--- src/rtl/uart_tx_fifo.sv ---
// uart_tx_fifo: host-side byte queue feeding a UART transmitter through a start/done handshake.
module uart_tx_fifo #(
    parameter int DATA_BITS = 8,
    parameter int FIFO_DEPTH = 4,
    localparam int CNT_W = $clog2(FIFO_DEPTH + 1)
) (
    input  logic                 i_clock,
    input  logic                 i_reset,
    input  logic [DATA_BITS-1:0] i_host_data,
    input  logic                 i_write_en,
    input  logic                 i_ovf_clear,
    input  logic                 i_tx_busy,
    input  logic                 i_tx_done,
    output logic [DATA_BITS-1:0] o_tx_data,
    output logic                 o_tx_start,
    output logic                 o_fifo_empty,
    output logic                 o_fifo_full,
    output logic                 o_fifo_overflow,
    output logic [CNT_W-1:0]     o_count
);
    localparam int PTR_W = $clog2(FIFO_DEPTH);
    typedef enum logic [1:0] {IDLE, START, WAIT_DONE} state_t;
    state_t               r_state;
    logic [DATA_BITS-1:0] r_mem [FIFO_DEPTH];
    logic [PTR_W-1:0]     r_wptr, r_rptr;
    logic [CNT_W-1:0]     r_count;
    logic [DATA_BITS-1:0] r_tx_data;
    logic                 r_tx_start, r_ovf;
    logic                 w_pop, w_push, w_full;
    assign w_full          = r_count == CNT_W'(FIFO_DEPTH);
    assign w_pop           = r_state == IDLE && r_count != '0 && !i_tx_busy;
    // a pop on the same edge frees a slot, so a write into a full queue still lands
    assign w_push          = i_write_en && (!w_full || w_pop);
    assign o_tx_data       = r_tx_data;
    assign o_tx_start      = r_tx_start;
    assign o_fifo_empty    = r_count == '0;
    assign o_fifo_full     = w_full;
    assign o_fifo_overflow = r_ovf;
    assign o_count         = r_count;
    always_ff @(posedge i_clock)
        if (w_push) r_mem[r_wptr] <= i_host_data;
    always_ff @(posedge i_clock or posedge i_reset) begin
        if (i_reset) begin
            r_wptr     <= '0;
            r_rptr     <= '0;
            r_count    <= '0;
            r_state    <= IDLE;
            r_tx_data  <= '0;
            r_tx_start <= 1'b0;
            r_ovf      <= 1'b0;
        end else begin
            if (w_push) r_wptr <= (r_wptr == PTR_W'(FIFO_DEPTH - 1)) ? '0 : r_wptr + PTR_W'(1);
            if (w_pop) r_rptr <= (r_rptr == PTR_W'(FIFO_DEPTH - 1)) ? '0 : r_rptr + PTR_W'(1);
            r_count <= r_count + CNT_W'(w_push) - CNT_W'(w_pop);
            if (i_write_en && !w_push) r_ovf <= 1'b1;
            else if (i_ovf_clear) r_ovf <= 1'b0;
            case (r_state)
                IDLE: if (w_pop) begin
                    r_tx_data  <= r_mem[r_rptr];
                    r_tx_start <= 1'b1;
                    r_state    <= START;
                end
                START: begin
                    r_tx_start <= 1'b0;
                    r_state    <= WAIT_DONE;
                end
                WAIT_DONE: if (i_tx_done) r_state <= IDLE;
                default: r_state <= IDLE;
            endcase
        end
    end
endmodule

--- config.mk ---
export PLATFORM = asap7
export DESIGN_NAME = uart_tx_fifo
export DESIGN_NICKNAME = d
export VERILOG_FILES = /design/src/rtl/uart_tx_fifo.sv
export SDC_FILE = /design/constraint.sdc
export NUM_CORES = 1
export LEC_CHECK = 0
export ABC_CLOCK_PERIOD_IN_PS = 600
export BUFFER_PORTS_ARGS = -buffer_cell BUFx2_ASAP7_75t_R
export CORE_MARGIN = 1.5
export CORE_UTILIZATION = 50
export CORNER = WC
export CTS_CLUSTER_DIAMETER = 40
export DETAILED_ROUTE_END_ITERATION = 8
export PLACE_DENSITY = 0.71
export RECOVER_POWER = 25
export SLEW_MARGIN = 20
export SYNTH_ARGS = -nofsm -noshare
export SYNTH_HDL_FRONTEND = slang
export SYNTH_SLANG_ARGS = --single-unit
export TNS_END_PERCENT = 20
--- constraint.sdc ---
# times in ps, capacitances in fF
create_clock -name i_clock -period 600 [get_ports i_clock]
set_input_delay 30 -clock i_clock [delete_from_list [all_inputs] [get_ports i_clock]]
set_output_delay 30 -clock i_clock [all_outputs]
set_load 5 [all_outputs]
**Word-level counts from Yosys, hierarchy flattened**

Memories as Yosys holds them, arrays and structs flattened. A register that Yosys moved wholly into a read port is not among the register bits.
Index checks and enable logic that the tools add are counted.
W data, S select, Z words.

- Add/sub/neg operators: 4
- Eq/ne operators: 7
- Multiplexer cells: 11
- Reduce and logical (&&, ||, !) cells: 16

Operators with widths:

| operator | count |
|---|---|
| $mux W2 | 4 |
| $eq A2 B2 Y1 const B | 3 |
| $pmux W2 S3 | 1 |
| $reduce_and A2 Y1 | 3 |
| $mux W1 | 5 |
| $add A2 B1 Y2 const B | 2 |
| $logic_and A1 B1 Y1 | 4 |
| $ne A2 B2 Y1 const B | 2 |
| $reduce_bool A2 Y1 | 2 |
| $add A3 B1 Y3 | 1 |
| $eq A3 B3 Y1 const B | 1 |
| $logic_not A1 Y1 | 3 |
| $logic_not A3 Y1 | 1 |
| $reduce_bool A3 Y1 | 1 |
| $sub A3 B1 Y3 | 1 |
| $eq A2 B1 Y1 const B | 1 |
| $logic_not A2 Y1 | 1 |
| $pmux W1 S2 | 1 |
| $logic_or A1 B1 Y1 | 1 |

- Register bits: 11
- RAM bits: 32
- Input port bits: 14
- Output and inout bits: 15
- Logic and storage cells: 45
- Memories kept: 1

Memories:

| memory | depth | bits a word | rd ports | clocked after memory_dff | wr ports | line | source |
|---|---|---|---|---|---|---|---|
| r_mem | 4 | 8 | 1 | 1 | 1 | 24 | `logic [DATA_BITS-1:0] r_mem [FIFO_DEPTH];` |

**Depth between registers and ports, before layout**

Gate-level depths: netlist of the first run.

- Word-level depth: 8
- Depth in mapped cells: 8
- Depth with buffers taken out: 7

**Least setup slack after synthesis of the first run**

No wires, ideal clock.

- Path kind: register to register
- Start: register r_count[1], in the netlist o_count[1]
- End: register r_count[2], in the netlist o_count[2]
- Arrival: 483.9 ps
- Required time: 565.8 ps
- Setup slack: 82.0 ps
- Cell stages (with the launch flop): 8
- Period minus slack after synthesis: 518.0 ps
- Cell sequence: DFFASRHQNx1 AND3x2 OR3x1 BUFx3 OR2x2 FAx1 XNOR2x2 XNOR2x2

- Word-level cells in the longest chain between the ends: 7
- Elaborated cells on any way between the ends: 9

RTL lines:

| element | line | source |
|---|---|---|
| start: declaration | 26 | `logic [CNT_W-1:0] r_count;` |
| start signal: assignment | 54 | `r_count <= r_count + CNT_W'(w_push) - CNT_W'(w_pop);` |
| $reduce_bool A3 Y1 | 31 | `assign w_pop = r_state == IDLE && r_count != '0 && !i_tx_busy;` |
| $logic_and A1 B1 Y1 (2 in series) | 31 |  |
| $logic_or A1 B1 Y1 | 33 | `assign w_push = i_write_en && (!w_full \|\| w_pop);` |
| $logic_and A1 B1 Y1 | 33 |  |
| $add A3 B1 Y3 | 54 |  |
| $sub A3 B1 Y3 * | 54 |  |

Every way passes the cells marked *; elsewhere a longest branch is shown, timed or not.
A chain may end at the register's enable or synchronous reset.

**Final worst setup path of the first run**

Ends and elaborated chain as after synthesis.

==> results of run 1 <==
-- worst max-delay path, stage by stage, from the launching register on --
cell and delay [ps]:
DFFASRHQNx1_ASAP7_75t_R 148, AND3x2_ASAP7_75t_R 52, OR3x1_ASAP7_75t_R 48, OR2x2_ASAP7_75t_R 41
FAx1_ASAP7_75t_R 40, XNOR2x2_ASAP7_75t_R 66, XNOR2x2_ASAP7_75t_R 43
-- layout make-up --
cell class,count,area share
flip-flops and latches,51,0.4054
tie cells,19,0.02038
inverters,53,0.05720
repair buffers,46,0.08223
clock buffers,8,0.01752
well taps,60,0.04290
multi-input cells,153,0.3743
-- report_power, final --
part | switching, W | internal (W) | total (W)
logic | 0.000103 | 0.000106 | 0.000209
clock network | 0.0000228 | 0.0000147 | 0.0000375
registers | 0.0000250 | 0.000148 | 0.000174
total | 0.000151 | 0.000269 | 0.000420
-- worst max-delay path by stage --
stage	start	to	slack, ps	cells past startpoint
floorplan	o_count[1]$_DFF_PP0_	o_count[2]$_DFF_PP0_	82	7
finish	o_count[1]$_DFF_PP0_	o_count[2]$_DFF_PP0_	143	6
detailed placement	o_count[1]$_DFF_PP0_	o_count[2]$_DFF_PP0_	144	6
CTS	o_count[1]$_DFF_PP0_	o_count[2]$_DFF_PP0_	142	6
global placement	o_count[1]$_DFF_PP0_	r_mem[3][4]$_DFFE_PP_	153	4
global route	o_count[1]$_DFF_PP0_	r_mem[3][0]$_DFFE_PP_	124	5
-- layout by cell type, fill, tap and decap left out --
cell type | netlist | final
AOI211x1_ASAP7_75t_R | 1 | 1
AND2x2_ASAP7_75t_R | 3 | 3
AND3x2_ASAP7_75t_R | 1 | 1
XOR2x2_ASAP7_75t_R | 3 | 3
AND3x1_ASAP7_75t_R | 18 | 18
NAND2x1_ASAP7_75t_R | 21 | 21
OR3x1_ASAP7_75t_R | 29 | 29
OAI21x1_ASAP7_75t_R | 1 | 1
INVx1_ASAP7_75t_R | 52 | 52
XNOR2x2_ASAP7_75t_R | 4 | 4
DFFHQNx1_ASAP7_75t_R | 32 | 32
TIEHIx1_ASAP7_75t_R | 1 | 19
OR2x2_ASAP7_75t_R | 2 | 2
OA21x2_ASAP7_75t_R | 24 | 24
NOR2x1_ASAP7_75t_R | 5 | 5
AND2x4_ASAP7_75t_R | 1 | 1
OA211x2_ASAP7_75t_R | 17 | 17
AO211x2_ASAP7_75t_R | 1 | 1
DFFASRHQNx1_ASAP7_75t_R | 19 | 19
BUFx2_ASAP7_75t_R | 11 | 53
OAI22x1_ASAP7_75t_R | 1 | 1
BUFx10_ASAP7_75t_R | 0 | 1
FAx1_ASAP7_75t_R | 1 | 1
INVx2_ASAP7_75t_R | 1 | 1
AO21x1_ASAP7_75t_R | 19 | 19
OR4x1_ASAP7_75t_R | 1 | 1
-- per-layer routing --
layer	vias up	wire length [µm]	GRT usage
M7	-	0	0
M6	0	0	0
M5	0	19	0.02004
M4	20	46	0.01733
M3	109	265	0.09485
M2	1284	264	0.1416
M1	974	-	-
-- kinds of logic (layout without fill, tap and decap cells) --
logic type               after synthesis  count (layout)  synth area share
AND/OR/NAND/NOR                       81              81            0.2031
XOR/XNOR                               7               7           0.03178
AO/OA/AOI/OAI                         64              64            0.1915
adder cells (fa/ha/maj)                1               1          0.005778
flip-flops                            51              51            0.4680
other                                  1              19          0.001238
buffers and inverters                 68             107           0.09864
-- metrics by stage --
step | setup slack, ps | util | total power (W) | cell area, µm² | hold WS [ps]
global placement | 153.2 | 0.5748 | 0.0003827 | 38.97 | 45.41
CTS | 141.9 | 0.6004 | 0.0004219 | 40.71 | 7.252
detailed placement | 143.8 | 0.5748 | 0.0003852 | 38.97 | 45.19
floorplan | 81.96 | - | 0.0003589 | 36.11 | 19.64
global route | 123.9 | 0.6015 | 0.0004369 | 40.78 | 3.714
finish | 142.6 | 0.6015 | 0.0004201 | 40.78 | 8.693
-- flip-flops by register name, indices dropped and copies added (netlist names) --
signal and count:
o_tx_start 1, o_fifo_overflow 1, o_tx_data 8, r_rptr 2
o_count 3, r_state 2, r_mem 32, r_wptr 2
==> impl_metrics.tcl, run 1 <==
set metrics [dict create \
    dp_cells 367 \
    fmax_mhz 2186 \
    holdPathStages 3 \
    timing.max_slew.rel_slack 0.2282 \
    synth_async_sr_flop_share 0.3725 \
    power.static_leakage_nw 400.4 \
    worstMarginPinSlew_ps 247.0 \
    synth_largest_area_cell "DFFHQNx1_ASAP7_75t_R" \
    netlist_area_um2 35.33 \
    grt_max_degree 35 \
    wire_per_inst_um 1.528 \
    max-cap-violations 0 \
    holdCritPathClass "input port to register" \
    num_antenna_cells 0 \
    postCtsSetupRepairBufs 0 \
    post-synth-top-count-cell "INVx1_ASAP7_75t_R" \
    fin_crit_ps 457.4 \
    skew_ps 11.36 \
    synth_area_leaders "DFFHQNx1_ASAP7_75t_R (26%), DFFASRHQNx1_ASAP7_75t_R (20%), OR3x1_ASAP7_75t_R (7.2%)" \
    ctsRootBufferMaster "BUFx2_ASAP7_75t_R" \
    hold_end "r_wptr[0]$_DFFE_PP0P_" \
    ff2ff_path_depth 6 \
    outcome "finished clean" \
    worst_skew_pair.late_latency_ps 85 \
    floorplan_die_area_um2 130.1 \
    report.final.slew_viol_count 0 \
    crit_type "register to register" \
    holdBufCountCts 14 \
    synthDominantCellAreaShare 0.2641 \
    cts.reportedPaths.clkPinSlew_ps 68 \
    vdd.ir_drop.worst_mv 2.232 \
    timing_hold_violations_final 0 \
    regArea_um2 16.53 \
    die_w_um 11.41 \
    share_of_cells_above_drive_strength_1 0.3364 \
    stdcell_count 390 \
    reg2reg_slack_ps 143 \
    fillers 385 \
    chipHeight_um 11.41 \
    timing.rr.end "o_count[2]$_DFF_PP0_" \
    dominantRegCellSynth "DFFHQNx1_ASAP7_75t_R" \
    placeableCoreArea_um2 67.80 \
    setup_viol_count_final 0 \
    synthesis.area_per_instance_um2 0.1294 \
    tritoncts "done" \
    first_global_vias 2063 \
    synthesized_instance_count 273 \
    areaGrowthSynthToFinish_pct 15.44 \
    yosysWarnings 1 \
    cts.htree.levels 2 \
    number_of_clock_buffers_inserted_by_tritoncts 5 \
    row_count 30 \
    top_cells_by_instance_count_after_synthesis "INVx1_ASAP7_75t_R (52), DFFHQNx1_ASAP7_75t_R (32), OR3x1_ASAP7_75t_R (29)" \
    ys_types 26 \
    area_of_combinational_cells_with_multiple_inputs_um2 15.27 \
    setup-tns-final_ps 0 \
    worst-endpoint-arrival_ps 520 \
    place.gp.congestion 0.5359 \
    power_per_unit_of_standard_cell_area_nw_per_um2 10300 \
    first_pass_iters 2 \
    cts-resized-gates 0 \
    effective_utilization_at_floorplan 0.5211 \
    vias_per_cell 6.121 \
    boundaryPins 29 \
    min_period_over_period 0.7624 \
    ant_nets 0 \
    timing.critical_path.to_type "register" \
    routed-via-count 2387 \
    port_buffers 28 \
    worst-endpoint-required_ps 663 \
    worstPathMaxFanout 7 \
    drt_wl_total_um 596 \
    place.detailed.hpwl_um 440.4 \
    detail_route.drc_violations 0 \
    wire_length_of_the_first_global_routing_pass_um 978 \
    clock-sinks 51 \
    drt_iter0_drc 58 \
    cts_max_path_buffers 2 \
    critPathLaunchType "register" \
    finish.net_count 344 \
    regToRegStartpoint "o_count[1]$_DFF_PP0_" \
    globalRoute.totalOverflow 0 \
    yosys_register_bits 51 \
    global_route.usage.total 0.05564 \
    synth_sequential_area_ratio 0.4680 \
    worst_hold_start "i_write_en" \
    grt_setup_unrepaired "no" \
]
Note: power is estimated with default switching activity, not from simulation.
==> inputs of run 2 (changes only) <==
--- a/config.mk
+++ b/config.mk
@@ -5,14 +5,14 @@
 export SDC_FILE = /design/constraint.sdc
 export NUM_CORES = 1
 export LEC_CHECK = 0
-export ABC_CLOCK_PERIOD_IN_PS = 600
+export ABC_CLOCK_PERIOD_IN_PS = 380
 export BUFFER_PORTS_ARGS = -buffer_cell BUFx2_ASAP7_75t_R
 export CORE_MARGIN = 1.5
 export CORE_UTILIZATION = 50
 export CORNER = WC
 export CTS_CLUSTER_DIAMETER = 40
 export DETAILED_ROUTE_END_ITERATION = 8
-export PLACE_DENSITY = 0.71
+export PLACE_DENSITY = 0.74
 export RECOVER_POWER = 25
 export SLEW_MARGIN = 20
 export SYNTH_ARGS = -nofsm -noshare
==> constraint.sdc (replaced) <==
# times in ps, capacitances in fF
create_clock -name i_clock -period 380 [get_ports i_clock]
set_input_delay 19 -clock i_clock [delete_from_list [all_inputs] [get_ports i_clock]]
set_output_delay 19 -clock i_clock [all_outputs]
set_load 5 [all_outputs]
==> impl_metrics.tcl, run 2 (synthesis gave the netlist of run 1 again) <==
set metrics [dict create \
    outcome "finished, violations left" \
    violated_checks "setup timing" \
    worst-endpoint-arrival_ps 481 \
    vias_per_cell 6.010 \
    global_route.usage.total 0.05667 \
    worstPathMaxFanout 2 \
    cts.htree.levels 2 \
    largest_register_ffs 32 \
    critical_path.top_delay_family "simple AND/OR/NAND/NOR gates" \
    worst_slack_ps -33.76 \
    vdd.ir_drop.worst_mv 3.875 \
    effective_utilization_at_floorplan 0.5211 \
    port_buffers 28 \
    share_of_cells_above_drive_strength_1 0.3876 \
    routed_m2_length_um 270 \
    place.detailed.hpwl_um 459.3 \
    globalRoute.totalOverflow 0 \
    fmax_mhz 2417 \
    worst_skew_pair.late_latency_ps 88 \
    place.gp.congestion 0.5615 \
    boundaryPins 29 \
    num_antenna_cells 0 \
    report.final.slew_viol_count 0 \
    drt_iter0_drc 59 \
    max_flop_register "r_mem" \
    max-cap-violations 0 \
    fin_crit_ps 413.8 \
    number_of_clock_buffers_inserted_by_tritoncts 5 \
    crit_path_frequent_cell "XNOR2x2_ASAP7_75t_R" \
    grt_max_degree 35 \
    m4_length_um 57 \
    ctsRootBufferMaster "BUFx2_ASAP7_75t_R" \
    most_used_cells_in_the_layout_excluding_fill_and_tap_cells "BUFx2_ASAP7_75t_R (67), INVx1_ASAP7_75t_R (52), DFFHQNx1_ASAP7_75t_R (32)" \
    row_count 30 \
    setup_viol_count_final 22 \
    critPathLaunchType "register" \
    wire_per_inst_um 1.471 \
    cts.reportedPaths.clkPinSlew_ps 67 \
    wire_length_of_the_first_global_routing_pass_um 994 \
    worst-endpoint-required_ps 448 \
    chipHeight_um 11.41 \
    drt_wl_total_um 612 \
    finish.net_count 370 \
    tritoncts "done" \
    first_global_vias 2181 \
    cts_max_path_buffers 2 \
    areaGrowthSynthToFinish_pct 22.58 \
    routed-via-count 2500 \
    longest_individual_stage_delay_on_the_worst_path_ps 112 \
    power_per_unit_of_standard_cell_area_nw_per_um2 15960 \
    timing.critical_path.to_type "register" \
    place_worst_setup_slack_ps -32.62 \
    m3_wirelength_um 264 \
    timing.hold.ws_ps 6.057 \
    grt_setup_unrepaired "yes" \
    placeableCoreArea_um2 67.80 \
    worstMarginPinSlew_ps 246.5 \
    power.static_leakage_nw 446.6 \
    floorplan_die_area_um2 130.1 \
    layout_commonest_cell "BUFx2_ASAP7_75t_R" \
    ant_nets 0 \
    series_of_cell_instances_along_the_critical_path "AND3x4 > OR3x1 > OR2x2 > FAx1 > XNOR2x2 > XNOR2x2" \
    timing_hold_violations_final 0 \
    min_period_over_period 1.089 \
    first_pass_iters 2 \
    timing.max_slew.rel_slack 0.2298 \
    die_w_um 11.41 \
    skew_ps 11.04 \
    cp_bufs_invs 0 \
    timing.critical_path.slowest_stage_cell "DFFASRHQNx1_ASAP7_75t_R" \
    clock-sinks 51 \
    holdCritPathClass "input port to register" \
    detail_route.drc_violations 0 \
    crit_type "register to register" \
]
-- run 2: power breakdown --
| part | internal, W | switching, W |
|---|---|---|
| Clock | 0.0000179 | 0.0000387 |
| Combinational | 0.000191 | 0.000179 |
| Sequential | 0.000234 | 0.0000296 |
-- run 2: cell type report --
cell class              count  area (µm²)
clock buffers               7      0.5540
clock inverters             1      0.1021
fillers                   360       24.49
inverters                  53       2.347
multi-input cells         153       15.48
flip-flops and latches     51       16.53
well taps                  60       1.750
tie cells                  19      0.8311
repair buffers             72       5.701
-- run 2: worst paths after layout --
check | cells past startpoint | slack (ps) | startpoint | endpoint
min reg2reg | 1 | 81 | o_tx_start$_DFFE_PP0P_ | o_tx_start$_DFFE_PP0P_
max reg2reg | 6 | -34 | o_count[0]$_DFF_PP0_ | o_count[2]$_DFF_PP0_
max in group asynchronous | 5 | 259 | i_reset | r_wptr[0]$_DFFE_PP0P_
min in group asynchronous | 5 | 64 | i_reset | o_count[2]$_DFF_PP0_
max | 6 | -34 | o_count[0]$_DFF_PP0_ | o_count[2]$_DFF_PP0_
min | 4 | 6 | i_host_data[5] | r_mem[0][5]$_DFFE_PP_
-- run 2: worst min-delay path, stage by stage --
cell	delay (ps)
BUFx2_ASAP7_75t_R	23
BUFx2_ASAP7_75t_R	31
AND3x1_ASAP7_75t_R	24
AO21x1_ASAP7_75t_R	26
-- run 2: metrics by stage --
| stage | cell area, µm² | std cells | utilization | TNS (ps) | power (W) |
|---|---|---|---|---|---|
| 3_5_place_dp | 40.28 | 380 | 0.5942 | -273.9 | 0.0006260 |
| 6_report | 43.30 | 416 | 0.6387 | -176.8 | 0.0006912 |
| 2_1_floorplan | 36.28 | 291 | - | -341.6 | 0.0005692 |
| 4_1_cts | 43.05 | 413 | 0.6351 | -174.6 | 0.0006921 |
| 5_1_grt | 43.30 | 416 | 0.6387 | -598.9 | 0.0007174 |
| 3_3_place_gp | 40.28 | 380 | 0.5942 | -202.3 | 0.0006226 |
-- run 2: metal layers --
| layer | GRT usage | share of wire |
|---|---|---|
| M7 | 0 | 0 |
| M6 | 0 | 0 |
| M3 | 0.1006 | 0.43 |
| M4 | 0.01883 | 0.093 |
| M2 | 0.1404 | 0.44 |
| M5 | 0.01850 | 0.033 |
-- run 2: what timing repair did --
| item | 4_1_cts | 5_1_grt |
|---|---|---|
| endpoints found under the hold margin | 54 | 20 |
| setup buffers | 3 | 0 |
| pin swaps | 6 | 9 |
| hold buffers | 22 | 3 |
| gates resized for setup | 8 | 2 |
| endpoints found under the setup margin | 37 | 45 |
==> inputs of run 3 (changes only) <==
--- a/config.mk
+++ b/config.mk
@@ -5,6 +5,7 @@
 export SDC_FILE = /design/constraint.sdc
 export NUM_CORES = 1
 export LEC_CHECK = 0
+export ABC_AREA = 1
 export ABC_CLOCK_PERIOD_IN_PS = 380
 export BUFFER_PORTS_ARGS = -buffer_cell BUFx2_ASAP7_75t_R
 export CORE_MARGIN = 1.5
==> impl_metrics.tcl, run 3 <==
set metrics [dict create \
    share_seq_of_total_power 0.381 \
    holdCritPathClass "input port to register" \
    wire_per_inst_um 1.596 \
    series_of_cell_instances_along_the_critical_path "NAND2x1 > NOR2x2 > NAND3x1 > INVx1 > OA21x2 > FAx1 > XOR2x2 > XOR2x2" \
    grt_max_degree 34 \
    worst_skew_pair.late_latency_ps 84 \
    largest_register_ffs 32 \
    synth_sequential_area_ratio 0.4389 \
    power_w 0.0007268 \
    top_cells_by_instance_count_after_synthesis "AO21x1_ASAP7_75t_R (58), NAND2x1_ASAP7_75t_R (38), INVx1_ASAP7_75t_R (36)" \
    ant_nets 0 \
    number_of_clock_buffers_inserted_by_tritoncts 5 \
    worst-endpoint-required_ps 439 \
    ctsRootBufferMaster "BUFx2_ASAP7_75t_R" \
    vias_per_cell 6.146 \
    outcome "finished, violations left" \
    cellInternalPower_w 0.0004296 \
    chipHeight_um 11.68 \
    power.switching_fraction 0.4083 \
    timing_hold_violations_final 0 \
    cp_bufs_invs 1 \
    detail_route.drc_violations 0 \
    routed-via-count 2618 \
    setup_viol_count_final 2 \
    worstPathMaxFanout 3 \
    power_per_unit_of_standard_cell_area_nw_per_um2 16350 \
    port_buffers 28 \
    ys_types 25 \
    critical_path.top_delay_family "flip-flops" \
    dominantRegCellSynth "DFFHQNx1_ASAP7_75t_R" \
    yosys_register_bits 51 \
    global_route.usage.total 0.06227 \
    synthesis.area_per_instance_um2 0.1331 \
    fin_crit_ps 435.7 \
    share_of_cells_above_drive_strength_1 0.2555 \
    timing.critical_path.slowest_stage_cell "DFFASRHQNx1_ASAP7_75t_R" \
    crit_path_frequent_cell "XOR2x2_ASAP7_75t_R" \
    first_pass_iters 3 \
    synthesized_instance_count 283 \
    routed_m2_length_um 263 \
    max_flop_register "r_mem" \
    synthDominantCellAreaShare 0.2477 \
    boundaryPins 29 \
    effective_utilization_at_floorplan 0.5210 \
    row_count 31 \
    finish.net_count 379 \
    worst_slack_ps -55.72 \
    worst-endpoint-arrival_ps 494 \
    timing.critical_path.to_type "register" \
    m4_length_um 58 \
    tritoncts "done" \
    report.final.slew_viol_count 0 \
    power_frac_clock 0.069 \
    power.net_switching_w 0.0002968 \
    min_period_over_period 1.147 \
    longest_individual_stage_delay_on_the_worst_path_ps 110 \
    post-synth-top-count-cell "AO21x1_ASAP7_75t_R" \
    drt_iter0_drc 59 \
    placeableCoreArea_um2 72.32 \
    power.static_leakage_nw 418.7 \
    violated_checks "setup timing" \
    place.detailed.hpwl_um 498.6 \
    netlist_area_um2 37.68 \
    place.gp.congestion 0.5336 \
    vdd.ir_drop.worst_mv 4.233 \
    clock-sinks 51 \
    synth_largest_area_cell "DFFHQNx1_ASAP7_75t_R" \
    num_antenna_cells 0 \
    max-cap-violations 0 \
    fmax_mhz 2295 \
    wire_length_of_the_first_global_routing_pass_um 1124 \
    floorplan_die_area_um2 136.4 \
    drt_wl_total_um 680 \
    cts.reportedPaths.clkPinSlew_ps 64 \
    globalRoute.totalOverflow 0 \
    grt_setup_unrepaired "yes" \
    skew_ps 8.613 \
    cts.htree.levels 2 \
    most_used_cells_in_the_layout_excluding_fill_and_tap_cells "BUFx2_ASAP7_75t_R (68), AO21x1_ASAP7_75t_R (58), INVx1_ASAP7_75t_R (36), NAND2x1_ASAP7_75t_R (36), OR3x1_ASAP7_75t_R (33)" \
    critPathLaunchType "register" \
    place_worst_setup_slack_ps -50.68 \
    fillers 403 \
    first_global_vias 2467 \
    worstMarginPinSlew_ps 219.5 \
    synth_async_sr_flop_share 0.3725 \
    synth_area_leaders "DFFHQNx1_ASAP7_75t_R (25%), DFFASRHQNx1_ASAP7_75t_R (19%), AO21x1_ASAP7_75t_R (13%)" \
    yosysWarnings 1 \
    layout_commonest_cell "BUFx2_ASAP7_75t_R" \
    m3_wirelength_um 340 \
    areaGrowthSynthToFinish_pct 17.99 \
    timing.max_slew.rel_slack 0.3141 \
    crit_type "register to register" \
    cts_max_path_buffers 2 \
    fraction_of_power_consumed_by_combinational_cells 0.550 \
    die_w_um 11.68 \
]
==> run 3: logic make-up after synthesis <==
group / after synthesis / synth area share
fa+ha+maj: 1 / 0.005418
other cells: 1 / 0.001161
flops: 51 / 0.4389
simple gates: 94 / 0.2318
xor+xnor: 5 / 0.02128
compound gates: 80 / 0.2086
buf+inv: 51 / 0.09288
==> run 3: metrics by stage <==
step	hold WS [ps]	setup TNS (ps)	utilization	cells	instance area (µm²)
global placement	55.01	-43.99	0.5802	395	41.96
global route	7.137	-244.4	0.6147	426	44.45
floorplan	29.98	-172.6	-	301	38.52
CTS	3.492	-476.3	0.6117	425	44.24
detailed placement	37.60	-76.10	0.5835	397	42.19
finish	10.12	-68.95	0.6147	426	44.45
==> run 3: layout make-up <==
cell class                      instances  area (µm²)  share of cell area
Inverter                               38       1.706             0.03837
Clock inverter                          1     0.07290            0.001640
Tie cell                               19      0.8311             0.01869
Sequential cell                        51       16.53              0.3719
Timing Repair Buffer                   69       5.293              0.1191
Tap cell                               62       1.808             0.04067
Multi-Input combinational cell        180       17.77              0.3998
Clock buffer                            6      0.4374            0.009839
==> run 3: worst register-to-register path: stages, from the launching register on <==
cell	delay [ps]
DFFASRHQNx1_ASAP7_75t_R	110
NAND2x1_ASAP7_75t_R	38
NOR2x2_ASAP7_75t_R	31
NAND3x1_ASAP7_75t_R	33
INVx1_ASAP7_75t_R	22
OA21x2_ASAP7_75t_R	42
FAx1_ASAP7_75t_R	37
XOR2x2_ASAP7_75t_R	50
XOR2x2_ASAP7_75t_R	48
==> run 3: path summary, 6_finish.rpt <==
check	start	end	slack (ps)	cells past startpoint
worst min-delay path	i_tx_busy	r_state[0]$_DFFE_PP0P_	10	5
worst max register to register	r_state[0]$_DFFE_PP0P_	o_count[2]$_DFF_PP0_	-56	8
min in group asynchronous	i_reset	o_tx_data[3]$_DFFE_PP0P_	20	5
max in group asynchronous	i_reset	o_tx_data[6]$_DFFE_PP0P_	315	5
worst min register to register	o_tx_data[5]$_DFFE_PP0P_	o_tx_data[5]$_DFFE_PP0P_	82	1
worst max-delay path	r_state[0]$_DFFE_PP0P_	o_count[2]$_DFF_PP0_	-56	8
==> run 3: power groups by stage <==
stage	logic (W)	clock network [W]	registers, W
finish	0.000400	0.0000504	0.000277
global route	0.000419	0.0000541	0.000282
CTS	0.000396	0.0000512	0.000277
detailed placement	0.000389	0	0.000283
global placement	0.000386	0	0.000281
floorplan	0.000336	0	0.000282
==> run 3: what timing repair did <==
action                                  in CTS  in global routing
endpoints found under the setup margin      34                 36
resized for setup                            0                  9
hold endpoints to repair                    53                  0
pin swaps                                    5                  4
hold buffers                                19                  0
setup buffers                                2                  1
==> run 3: metal layers <==
layer / track usage / up-vias / share of wire
M4: 0.02028 / 16 / 0.085
M3: 0.1306 / 117 / 0.50
M6: 0 / 0 / 0
M7: 0 / - / 0
M1: - / 1062 / -
M5: 0.01546 / 0 / 0.026
M2: 0.1352 / 1423 / 0.39
